## config.mk

```make
export PLATFORM = asap7
export DESIGN_NAME = wb_port_arbiter
export DESIGN_NICKNAME = d
export VERILOG_FILES = /design/src/rtl/wb_port_arbiter.sv
export SDC_FILE = /design/constraint.sdc
export NUM_CORES = 1
export LEC_CHECK = 0
export ABC_AREA = 1
export BUFFER_PORTS_ARGS = -buffer_cell BUFx2_ASAP7_75t_R
export CAP_MARGIN = 20
export CORE_MARGIN = 1
export CORE_UTILIZATION = 63
export CORNER = WC
export DETAILED_ROUTE_END_ITERATION = 16
export PLACE_DENSITY_LB_ADDON = 0.1
export REMOVE_ABC_BUFFERS = 1
export SLEW_MARGIN = 0
export SYNTH_ARGS = -nofsm -noshare
export SYNTH_HDL_FRONTEND = slang
export SYNTH_SLANG_ARGS = --single-unit
```

## constraint.sdc

```tcl
# times in ps, capacitances in fF
create_clock -name clk -period 780 [get_ports clk]
set_input_delay 156 -clock clk [delete_from_list [all_inputs] [get_ports clk]]
set_output_delay 156 -clock clk [all_outputs]
set_load 2 [all_outputs]
```

## src/rtl/wb_port_arbiter.sv

```systemverilog
`default_nettype none
// ============================================================================
//  Module   : wb_port_arbiter
//  Brief    : Round-robin arbiter sharing one register-file write-back port
//             between the ALU result path (req 0) and the load path (req 1).
//             Optional macro WB_ARB_RANGE_CHECK_EN adds the err_range output.
//  Revision : 1.0 - initial release
// ============================================================================
module wb_port_arbiter #(
    parameter int DEPTH      = 15,
    parameter int LENGT      = 32,
    parameter int ADDR_W     = $clog2(DEPTH),
    parameter int FIFO_DEPTH = 2
) (
    input  logic              clk,
    input  logic              rst,
    input  logic              req0_valid,
    input  logic [ADDR_W-1:0] req0_dest,
    input  logic [LENGT-1:0]  req0_value,
    output logic              req0_ready,
    input  logic              req1_valid,
    input  logic [ADDR_W-1:0] req1_dest,
    input  logic [LENGT-1:0]  req1_value,
    output logic              req1_ready,
    output logic              wb_en,
    output logic [ADDR_W-1:0] wb_dest,
    output logic [LENGT-1:0]  wb_value,
    output logic              busy
`ifdef WB_ARB_RANGE_CHECK_EN
    ,
    output logic              err_range
`endif
);

    localparam int PTR_W = $clog2(FIFO_DEPTH);
    localparam int CNT_W = PTR_W + 1;

    logic [1:0]        w_in_valid;
    logic [ADDR_W-1:0] w_in_dest  [2];
    logic [LENGT-1:0]  w_in_value [2];
    logic [1:0]        w_ready;
    logic [1:0]        w_not_empty;
    logic [1:0]        w_grant;
    logic [ADDR_W-1:0] w_head_dest  [2];
    logic [LENGT-1:0]  w_head_value [2];

    assign w_in_valid    = {req1_valid, req0_valid};
    assign w_in_dest[0]  = req0_dest;
    assign w_in_dest[1]  = req1_dest;
    assign w_in_value[0] = req0_value;
    assign w_in_value[1] = req1_value;
    assign req0_ready    = w_ready[0];
    assign req1_ready    = w_ready[1];

    for (genvar gi = 0; gi < 2; gi++) begin : g_fifo
        logic [PTR_W-1:0]  wr_ptr_q;
        logic [PTR_W-1:0]  rd_ptr_q;
        logic [CNT_W-1:0]  count_q;
        logic [ADDR_W-1:0] dest_mem_q  [FIFO_DEPTH];
        logic [LENGT-1:0]  value_mem_q [FIFO_DEPTH];
        logic              w_push;
        logic              w_pop;

        // Ready looks only at the registered count, never at a same-cycle pop.
        assign w_ready[gi]      = !rst && (count_q < CNT_W'(FIFO_DEPTH));
        assign w_not_empty[gi]  = (count_q != '0);
        assign w_push           = w_in_valid[gi] & w_ready[gi];
        assign w_pop            = w_grant[gi];
        assign w_head_dest[gi]  = dest_mem_q[rd_ptr_q];
        assign w_head_value[gi] = value_mem_q[rd_ptr_q];

        always_ff @(posedge clk or posedge rst) begin
            if (rst) begin
                wr_ptr_q <= '0;
                rd_ptr_q <= '0;
                count_q  <= '0;
            end else begin
                if (w_push) wr_ptr_q <= wr_ptr_q + PTR_W'(1);
                if (w_pop)  rd_ptr_q <= rd_ptr_q + PTR_W'(1);
                count_q <= count_q + CNT_W'(w_push) - CNT_W'(w_pop);
            end
        end

        always_ff @(posedge clk) begin
            if (w_push) begin
                dest_mem_q[wr_ptr_q]  <= w_in_dest[gi];
                value_mem_q[wr_ptr_q] <= w_in_value[gi];
            end
        end
    end

    logic              rr_q;
    logic              rr_d;
    logic              wb_en_q;
    logic [ADDR_W-1:0] wb_dest_q;
    logic [LENGT-1:0]  wb_value_q;
    logic              err_q;
    logic              w_grant_any;
    logic              w_bad_dest;
    logic              w_write;
    logic [ADDR_W-1:0] w_sel_dest;
    logic [LENGT-1:0]  w_sel_value;

    always_comb begin
        w_grant    = 2'b00;
        rr_d       = rr_q;
        w_grant[0] = w_not_empty[0] && (!w_not_empty[1] || !rr_q);
        w_grant[1] = w_not_empty[1] && (!w_not_empty[0] ||  rr_q);
        if (w_grant[0])      rr_d = 1'b1;
        else if (w_grant[1]) rr_d = 1'b0;
    end

    assign w_grant_any = |w_grant;
    assign w_sel_dest  = w_grant[1] ? w_head_dest[1]  : w_head_dest[0];
    assign w_sel_value = w_grant[1] ? w_head_value[1] : w_head_value[0];

`ifdef WB_ARB_RANGE_CHECK_EN
    // Out-of-range entries still burn their slot and advance the RR pointer.
    assign w_bad_dest = w_grant_any && (32'(w_sel_dest) >= DEPTH);
    assign err_range  = err_q;
`else
    assign w_bad_dest = 1'b0;
`endif
    assign w_write = w_grant_any & ~w_bad_dest;

    always_ff @(posedge clk or posedge rst) begin
        if (rst) begin
            rr_q       <= 1'b0;
            wb_en_q    <= 1'b0;
            wb_dest_q  <= '0;
            wb_value_q <= '0;
            err_q      <= 1'b0;
        end else begin
            rr_q    <= rr_d;
            wb_en_q <= w_write;
            err_q   <= w_bad_dest;
            if (w_write) begin
                wb_dest_q  <= w_sel_dest;
                wb_value_q <= w_sel_value;
            end
        end
    end

    assign wb_en    = wb_en_q;
    assign wb_dest  = wb_dest_q;
    assign wb_value = wb_value_q;
    assign busy     = w_not_empty[0] | w_not_empty[1] | wb_en_q;

endmodule
`default_nettype wire

```

==> results.yml, run 1 <==
floorplanning:
  fp.dieW_um: 16.3
  die_h_um: 16.3
  ios: 116
  initial_core_util: 0.643
  core_um2: 199
  die_area_um2: 264
  rows: 52
detailed_routing:
  initialDrtViolationCount: 144
  ant_nets: 0
  drcViolationCount: 0
  firstDrtPassIters: 4
  wirelength_um: 2170
  vias_per_cell: 6.75
  wl_per_cell_um: 1.81
  vias: 8075
sta:
  hold_viol: 0
  tightest_slew_ps: 275
  finalWorstSetupSlack_ps: 129
  slew_headroom: 0.141
  timing.fmax_ghz: 1.54
  slew_violations: 0
  min_period_ps: 651
  period_share: 0.834
  fin_skew_ps: 9.32
  tns_ps: 0
  rsz0062_at_grt: "false"
  setup_viol: 0
finish:
  register_area_um2: 59.4
  num-nets-final: 1156
  area_growth_pct: 12.4
  diodes: 0
  fillerInstances: 1044
  drive_above_1_share: 0.332
  multi_input_area_um2: 57.6
  utilization: 0.722
setup_path:
  ff2ff_path_depth: 5
  worstPathArrival_ps: 495
  r2r_end: "wb_value[25]"
  cp-end-kind: "output port"
  rrSetupSlack_ps: 210
  timing.rr.start: "g_fifo[1].count_q[1]"
  worstPathRequired_ps: 624
  path_class: "reg -> out"
  start_kind: "register"
  worstPathMaxFanout: 16
global_route:
  track_usage: 0.104
  grt-ovfl-total: 0
  grt_pass1_wl_um: 3590
  grt_max_degree: 73
  grt_pass1_vias: 7666
clocking:
  cts.sinks: 190
  clk_latency_ps: 125
  clock_path_buffers: 2
  hold_buffers: 0
  cts_setup_buffers: 0
  cts_resized: 0
  cts_max_level: 4
  cts-root-buf: "BUFx4"
  cts_buffers: 17
  cts_tree: "built"
  clk_pin_slew_ps: 26
placement:
  pre_cts_ws_ps: 195
  dp_hpwl_um: 1460
  numPortBuffers: 115
  routabilityCongestion: 0.549
job:
  cap_violations: 0
logic_synthesis:
  syn_area_um2: 128
  yosys_warnings: 1
  ys_seq_area_frac: 0.464
  yosysTopAreaCell: "DFFHQNx1"
  synthDistinctLibCells: 26
  synth_area_leaders: "DFFHQNx1 33%, OA21x2 14%, DFFASRHQNx1 14%"
  synth_top_area_share: 0.328
  postSynthAreaPerCell_um2: 0.135
  syn_inst: 946
  ys_ff_latch: 190
pwr:
  powerDensity_nw_per_um2: 9490
  leakage_nw: 1490
  vdd_drop_max_mv: 3.14
min_path:
  min_path_type: "in -> async"
run_status:
  run_status: "completed"
sequential cells by signal, indices dropped and copies added, names as in the netlist:
register	count
wb_en	1
g_fifo.wr_ptr_q	2
g_fifo.value_mem_q	128
wb_value	32
g_fifo.rd_ptr_q	2
g_fifo.count_q	4
wb_dest	4
g_fifo.dest_mem_q	16
rr_q	1
worst max-delay path, stage by stage (launching register included):
cell and delay [ps]:
DFFASRHQNx1 142, NAND2x2 91, NOR2x1 69, NAND2x1 28, BUFx2 36
power by group:
group	switching, W	internal, W
sequential	0.0000891	0.000439
combinational	0.000301	0.000316
clock	0.0000843	0.000135
final cells by class:
class / count / share of cell area
well taps: 104 / 0.0211
clock inverters: 6 / 0.00536
tie cells: 46 / 0.0140
inverters: 117 / 0.0364
repair buffers: 130 / 0.0681
clock buffers: 26 / 0.0427
multi-input cells: 578 / 0.400
flip-flops and latches: 190 / 0.413
through the flow:
step	hold WS [ps]	std cells	total power (W)	area, um2
global placement	77.6	1165	0.00115	137
detailed placement	79.9	1165	0.00115	137
CTS	61.4	1197	0.00137	144
floorplan	75.6	931	0.00109	124
finish	64.5	1197	0.00137	144
global route	57.4	1197	0.00142	144
cells in the mapped netlist:
master / instances
OAI22x1: 36
TIEHIx1: 1
INVx2: 2
XNOR2x2: 1
INVx1: 112
AOI21x1: 40
DFFHQNx1: 144
NAND3x1: 1
AND3x1: 1
INVx3: 3
AO21x1: 38
NAND3x2: 1
XOR2x2: 6
BUFx12f: 5
NAND2x2: 3
OAI21x1: 4
BUFx3: 17
OR2x2: 2
NOR2x2: 1
NAND2x1: 184
DFFASRHQNx1: 46
OA21x2: 179
BUFx4f: 6
AND2x2: 3
BUFx2: 32
NOR2x1: 78
worst max-delay path by stage:
stage                     depth (start not counted)  slack [ps]                            to                  from
after floorplan                                   5          53          g_fifo[0].count_q[0]  g_fifo[1].count_q[1]
after global placement                            6         198    g_fifo[1].dest_mem_q[1][2]                   rst
after detailed placement                          6         195  g_fifo[1].value_mem_q[1][12]                   rst
after CTS                                         4         132                          busy  g_fifo[1].count_q[1]
after global routing                              4         105                          busy  g_fifo[1].count_q[1]
final                                             4         129                          busy  g_fifo[1].count_q[1]
placed cells by master, fill, tap and decap left out:
cell / netlist / layout
TIEHIx1: 1 / 46
DFFHQNx1: 144 / 144
INVx5: 0 / 2
NAND3x2: 1 / 1
AOI21x1: 40 / 40
INVx1: 112 / 112
OAI22x1: 36 / 36
BUFx4f: 6 / 1
OAI21x1: 4 / 4
BUFx4: 0 / 1
CKINVDCx6p67: 0 / 1
NAND3x1: 1 / 1
OA21x2: 179 / 179
NOR2x2: 1 / 1
INVx2: 2 / 1
AO21x1: 38 / 38
BUFx3: 17 / 3
BUFx2: 32 / 122
NOR2x1: 78 / 78
NAND2x2: 3 / 3
NAND2x1: 184 / 184
BUFx24: 0 / 5
AND2x2: 3 / 3
OR2x2: 2 / 2
BUFx10: 0 / 18
AND3x1: 1 / 1
BUFx5: 0 / 5
INVx3: 3 / 7
DFFASRHQNx1: 46 / 46
XNOR2x2: 1 / 1
XOR2x2: 6 / 6
BUFx6f: 0 / 1
per-layer routing:
| layer | routed length (um) | vias up | GRT usage | part of all wire |
|---|---|---|---|---|
| M1 | - | 3228 | - | - |
| M2 | 863 | 4360 | 0.244 | 0.40 |
| M3 | 1040 | 400 | 0.207 | 0.48 |
| M4 | 196 | 87 | 0.0256 | 0.090 |
| M5 | 71 | 0 | 0.0320 | 0.033 |
| M6 | 0 | 0 | 0 | 0 |
| M7 | 0 | - | 0 | 0 |
logic make-up after synthesis:
group                  count (synthesis)  synth area share
buffers and inverters                177            0.0864
AO/OA/AOI/OAI                        297             0.250
other                                  1          0.000341
flip-flops                           190             0.464
AND/OR/NAND/NOR                      274             0.191
XOR/XNOR                               7           0.00876
(Power assumes the default switching activity.)
==> run 2: changes to the inputs <==
--- a/config.mk
+++ b/config.mk
@@ -9,7 +9,7 @@
 export BUFFER_PORTS_ARGS = -buffer_cell BUFx2_ASAP7_75t_R
 export CAP_MARGIN = 20
 export CORE_MARGIN = 1
-export CORE_UTILIZATION = 63
+export CORE_UTILIZATION = 59
 export CORNER = WC
 export DETAILED_ROUTE_END_ITERATION = 16
 export PLACE_DENSITY_LB_ADDON = 0.1
==> constraint.sdc (replaced) <==
# times in ps, capacitances in fF
create_clock -name clk -period 620 [get_ports clk]
set_input_delay 124 -clock clk [delete_from_list [all_inputs] [get_ports clk]]
set_output_delay 124 -clock clk [all_outputs]
set_load 2 [all_outputs]
==> run 2 against run 1 <==
Net effect:
- combinational power grew 26%
- hold slack lost 35 ps
- first-iteration DRC count shrank 26%
- final cell count grew 0.50%
- cell area grew 1.1%
- highest routed layer unchanged
==> results.yml, run 2 (synthesis gave the netlist of run 1 again) <==
finish:
  multi_input_area_um2: 57.6
  final_common_cell: "NAND2x1"
  largest_reg_flops: 128
  fillerInstances: 1218
  drive_above_1_share: 0.333
  fin_cells: 1203
  area_growth_pct: 13.6
  diodes: 0
  design_area_um2: 146
  num-nets-final: 1158
  final_cell_mix: "184 x NAND2x1, 179 x OA21x2, 144 x DFFHQNx1"
  register_area_um2: 59.4
  regMostFlops: "g_fifo.value_mem_q"
setup_path:
  path_class: "reg -> out"
  rrSetupSlack_ps: 123
  worstPathRequired_ps: 496
  r2r_end: "wb_dest[1]"
  cp-end-kind: "output port"
  timing.rr.start: "g_fifo[1].count_q[1]"
  crit_start: "g_fifo[1].count_q[1]"
  crit_path_end: "busy"
  ff2ff_path_depth: 5
  worstPathMaxFanout: 5
  worstPathArrival_ps: 428
  start_kind: "register"
sta:
  period_share: 0.891
  min_period_ps: 552
  hold_viol: 0
  fin_skew_ps: 10.3
  rsz0062_at_grt: "false"
  setup_viol: 0
  timing.fmax_ghz: 1.81
  tightest_slew_ps: 295
  slew_violations: 0
  finalWorstSetupSlack_ps: 67.8
  slew_headroom: 0.0789
clocking:
  hold_buffers: 0
  clock_path_buffers: 2
  cts_max_level: 4
  cts_setup_buffers: 0
  cts_buffers: 17
  clk_pin_slew_ps: 33
  cts-root-buf: "BUFx4"
  cts_resized: 0
  cts.sinks: 190
  clk_latency_ps: 129
  cts_tree: "built"
floorplanning:
  ios: 116
  die_h_um: 16.7
  rows: 54
  core_um2: 214
  die_area_um2: 280
  fp.dieW_um: 16.7
  initial_core_util: 0.598
detailed_routing:
  vias: 7968
  vias_per_cell: 6.62
  initialDrtViolationCount: 107
  wl_per_cell_um: 1.79
  drcViolationCount: 0
  firstDrtPassIters: 3
  wirelength_um: 2160
  ant_nets: 0
run_status:
  run_status: "completed"
placement:
  dpl.cell_count: 1171
  place_area_um2: 138
  dp_hpwl_um: 1440
  numPortBuffers: 115
  pre_cts_ws_ps: 134
  routabilityCongestion: 0.537
pwr:
  leakage_nw: 1490
  powerDensity_nw_per_um2: 11800
  vdd_drop_max_mv: 6.03
  p_total_w: 0.00171
global_route:
  track_usage: 0.0972
  grt_pass1_wl_um: 3570
  grt_max_degree: 73
  grt_pass1_vias: 7510
  grt-ovfl-total: 0
job:
  cap_violations: 0
min_path:
  min_path_type: "in -> reg"
==> run 2: cell types whose count changed in the layout (fill, tap and decap cells not counted), sizes merged <==
cell	previous run	this run
INV	122	121
BUF	156	153
CKINVDC	1	7
==> run 2: critical path, stage by stage, from the launching register on <==
cell and delay, ps:
DFFASRHQNx1 138, NAND2x2 54, NOR2x1 50, NAND2x1 25
BUFx2 35
==> run 2: power breakdown <==
group / leakage (nW) / internal [W] / switching [W]
clock network: 135 / 0.000152 / 0.000120
registers: 589 / 0.000552 / 0.000111
logic: 769 / 0.000400 / 0.000377
==> run 2: worst min path at each step <==
stage	startpoint	endpoint	slack [ps]	cells after the start
5_1_grt	req0_value[26]	g_fifo[0].value_mem_q[1][26]	22	2
2_1_floorplan	g_fifo[1].value_mem_q[1][31]	g_fifo[1].value_mem_q[1][31]	76	1
4_1_cts	req1_value[31]	g_fifo[1].value_mem_q[1][31]	27	3
6_report	req0_value[17]	g_fifo[0].value_mem_q[0][17]	30	2
3_5_place_dp	g_fifo[1].value_mem_q[1][31]	g_fifo[1].value_mem_q[1][31]	79	1
3_3_place_gp	g_fifo[1].value_mem_q[1][31]	g_fifo[1].value_mem_q[1][31]	78	1
==> run 2: cell type report <==
type | instances | area share
repair buffers | 132 | 0.0701
well taps | 108 | 0.0216
clock inverters | 11 | 0.0194
multi-input cells | 578 | 0.396
tie cells | 46 | 0.0138
inverters | 117 | 0.0361
clock buffers | 21 | 0.0352
flip-flops and latches | 190 | 0.408
==> run 2: per-layer routing <==
layer	track usage	up-vias	routed length (um)
M7	0	-	0
M6	0	0	0
M5	0.0307	0	75
M4	0.0293	72	184
M3	0.180	359	976
M2	0.240	4305	920
M1	-	3232	-
==> run 2: metrics by stage <==
step	TNS, ps	util	hold slack (ps)
after floorplan	-3974	-	75.6
after global placement	0	0.643	77.7
after detailed placement	0	0.643	78.8
after CTS	0	0.680	26.9
after global routing	0	0.680	22.0
final	0	0.680	29.7
==> run 3: changes to the inputs <==
--- a/config.mk
+++ b/config.mk
@@ -9,7 +9,7 @@
 export BUFFER_PORTS_ARGS = -buffer_cell BUFx2_ASAP7_75t_R
 export CAP_MARGIN = 20
 export CORE_MARGIN = 1
-export CORE_UTILIZATION = 59
+export CORE_UTILIZATION = 45
 export CORNER = WC
 export DETAILED_ROUTE_END_ITERATION = 16
 export PLACE_DENSITY_LB_ADDON = 0.1
==> run 3 against run 2 <==
Net effect:
- maximum frequency down 4.7%
- power down 0.36%
- register-to-register slack worse by 16 ps
- critical endpoint unchanged
==> results.yml, run 3 (synthesis gave the netlist of run 1 again) <==
finish:
  final_cell_mix: "184 x NAND2x1, 179 x OA21x2, 144 x DFFHQNx1"
  num-nets-final: 1162
  multi_input_area_um2: 57.6
  drive_above_1_share: 0.336
  largest_reg_flops: 128
  register_area_um2: 59.4
  fin_cells: 1223
  area_growth_pct: 13.6
  regMostFlops: "g_fifo.value_mem_q"
  design_area_um2: 146
  final_common_cell: "NAND2x1"
  fillerInstances: 1544
  diodes: 0
floorplanning:
  core_um2: 281
  die_area_um2: 356
  fp.dieW_um: 18.9
  rows: 62
  ios: 116
  initial_core_util: 0.456
  die_h_um: 18.9
detailed_routing:
  firstDrtPassIters: 4
  vias_per_cell: 6.50
  top_layer_used: "M5"
  initialDrtViolationCount: 112
  wl_per_cell_um: 1.88
  m2Wirelength_um: 1030
  m4_length_um: 125
  vias: 7955
  wirelength_um: 2300
  drcViolationCount: 0
  wl_m3_um: 1060
  ant_nets: 0
clocking:
  cts-root-buf: "BUFx4"
  cts_tree: "built"
  cts_buffers: 17
  clk_latency_ps: 128
  clock_path_buffers: 2
  cts_max_level: 4
  cts_setup_buffers: 0
  cts.sinks: 190
  hold_buffers: 0
  clk_pin_slew_ps: 27
  cts_resized: 0
setup_path:
  critPathMaxStageDelay_ps: 140
  worstPathMaxFanout: 10
  start_kind: "register"
  path_delay_family: "simple AND/OR/NAND/NOR gates"
  worstPathRequired_ps: 496
  crit_slowest_cell: "DFFASRHQNx1"
  path_class: "reg -> out"
  worstPathArrival_ps: 456
  crit_chain: "NAND2x2 > NOR2x1 > NAND2x1 > BUFx2"
  cp-end-kind: "output port"
  path_buf_inv: 1
pwr:
  powerDensity_nw_per_um2: 11700
  leakage_nw: 1490
  vdd_drop_max_mv: 3.38
placement:
  place_area_um2: 139
  dp_hpwl_um: 1530
  numPortBuffers: 115
  routabilityCongestion: 0.529
  dpl.cell_count: 1191
sta:
  slew_headroom: 0.187
  min_period_ps: 580
  hold_viol: 0
  rsz0062_at_grt: "false"
  period_share: 0.935
  setup_viol: 0
  hold_ws_ps: 32.5
  tns_ps: 0
  tightest_slew_ps: 260
  slew_violations: 0
  fin_skew_ps: 9.53
  timing.fmax_ghz: 1.73
global_route:
  track_usage: 0.0806
  grt_max_degree: 73
  grt-ovfl-total: 0
  grt_pass1_vias: 7461
  grt_pass1_wl_um: 3710
min_path:
  min_path_type: "in -> reg"
run_status:
  run_status: "completed"
job:
  cap_violations: 0
==> run 3: cell count changes in the layout (fill, tap and decap cells not counted), moves of 2 or more <==
cell          delta
BUFx2            +2
BUFx6f           +3
BUFx8            +2
CKINVDCx8        -2
INVx5            +2
INVx6            -3
CKINVDCx6p67     -4
CKINVDCx5p33     +3
==> run 3: where the power goes <==
| group | leakage, nW | internal [W] | switching [W] |
|---|---|---|---|
| clock network | 126 | 0.000148 | 0.000112 |
| registers | 589 | 0.000552 | 0.000110 |
| logic | 780 | 0.000403 | 0.000380 |
| total | 1490 | 0.00110 | 0.000602 |
==> run 3: worst reg2reg max path, stage by stage, from the launching register on <==
cell and delay [ps]:
DFFASRHQNx1 140, NAND2x2 72, OAI21x1 57, INVx3 57, BUFx6f 74, NOR2x1 49
OAI22x1 26
==> run 3: area by class of cell <==
class	instances	share of cell area
Tie cell	46	0.0138
Sequential cell	190	0.408
Tap cell	124	0.0248
Clock buffer	23	0.0360
Multi-Input combinational cell	578	0.396
Inverter	117	0.0361
Clock inverter	9	0.0121
Timing Repair Buffer	136	0.0733
==> run 3: worst paths after layout <==
check / from / endpoint / slack [ps] / depth (start not counted)
hold / removal: req1_value[31] / g_fifo[1].value_mem_q[1][31] / 33 / 3
setup reg to reg: g_fifo[1].count_q[1] / wb_value[12] / 107 / 6
max in group asynchronous: rst / wb_value[29] / 450 / 3
setup / recovery: g_fifo[1].count_q[1] / busy / 40 / 4
min in group asynchronous: rst / wb_value[13] / 77 / 3
hold reg to reg: g_fifo[1].value_mem_q[1][31] / g_fifo[1].value_mem_q[1][31] / 78 / 1
==> run 3: metrics by stage <==
| step | worst slack (ps) | util | total power [W] |
|---|---|---|---|
| 4_1_cts | 36.1 | 0.518 | 0.00172 |
| 6_report | 40.4 | 0.518 | 0.00171 |
| 2_1_floorplan | -107 | - | 0.00137 |
| 5_1_grt | 10.7 | 0.518 | 0.00178 |
| 3_3_place_gp | 99.8 | 0.493 | 0.00146 |
| 3_5_place_dp | 98.2 | 0.493 | 0.00146 |
==> run 3: metal layers <==
metal,track usage,up-vias
M1,-,3240
M2,0.195,4364
M3,0.153,280
M4,0.0218,71
M5,0.0253,0
M6,0,0
M7,0,-
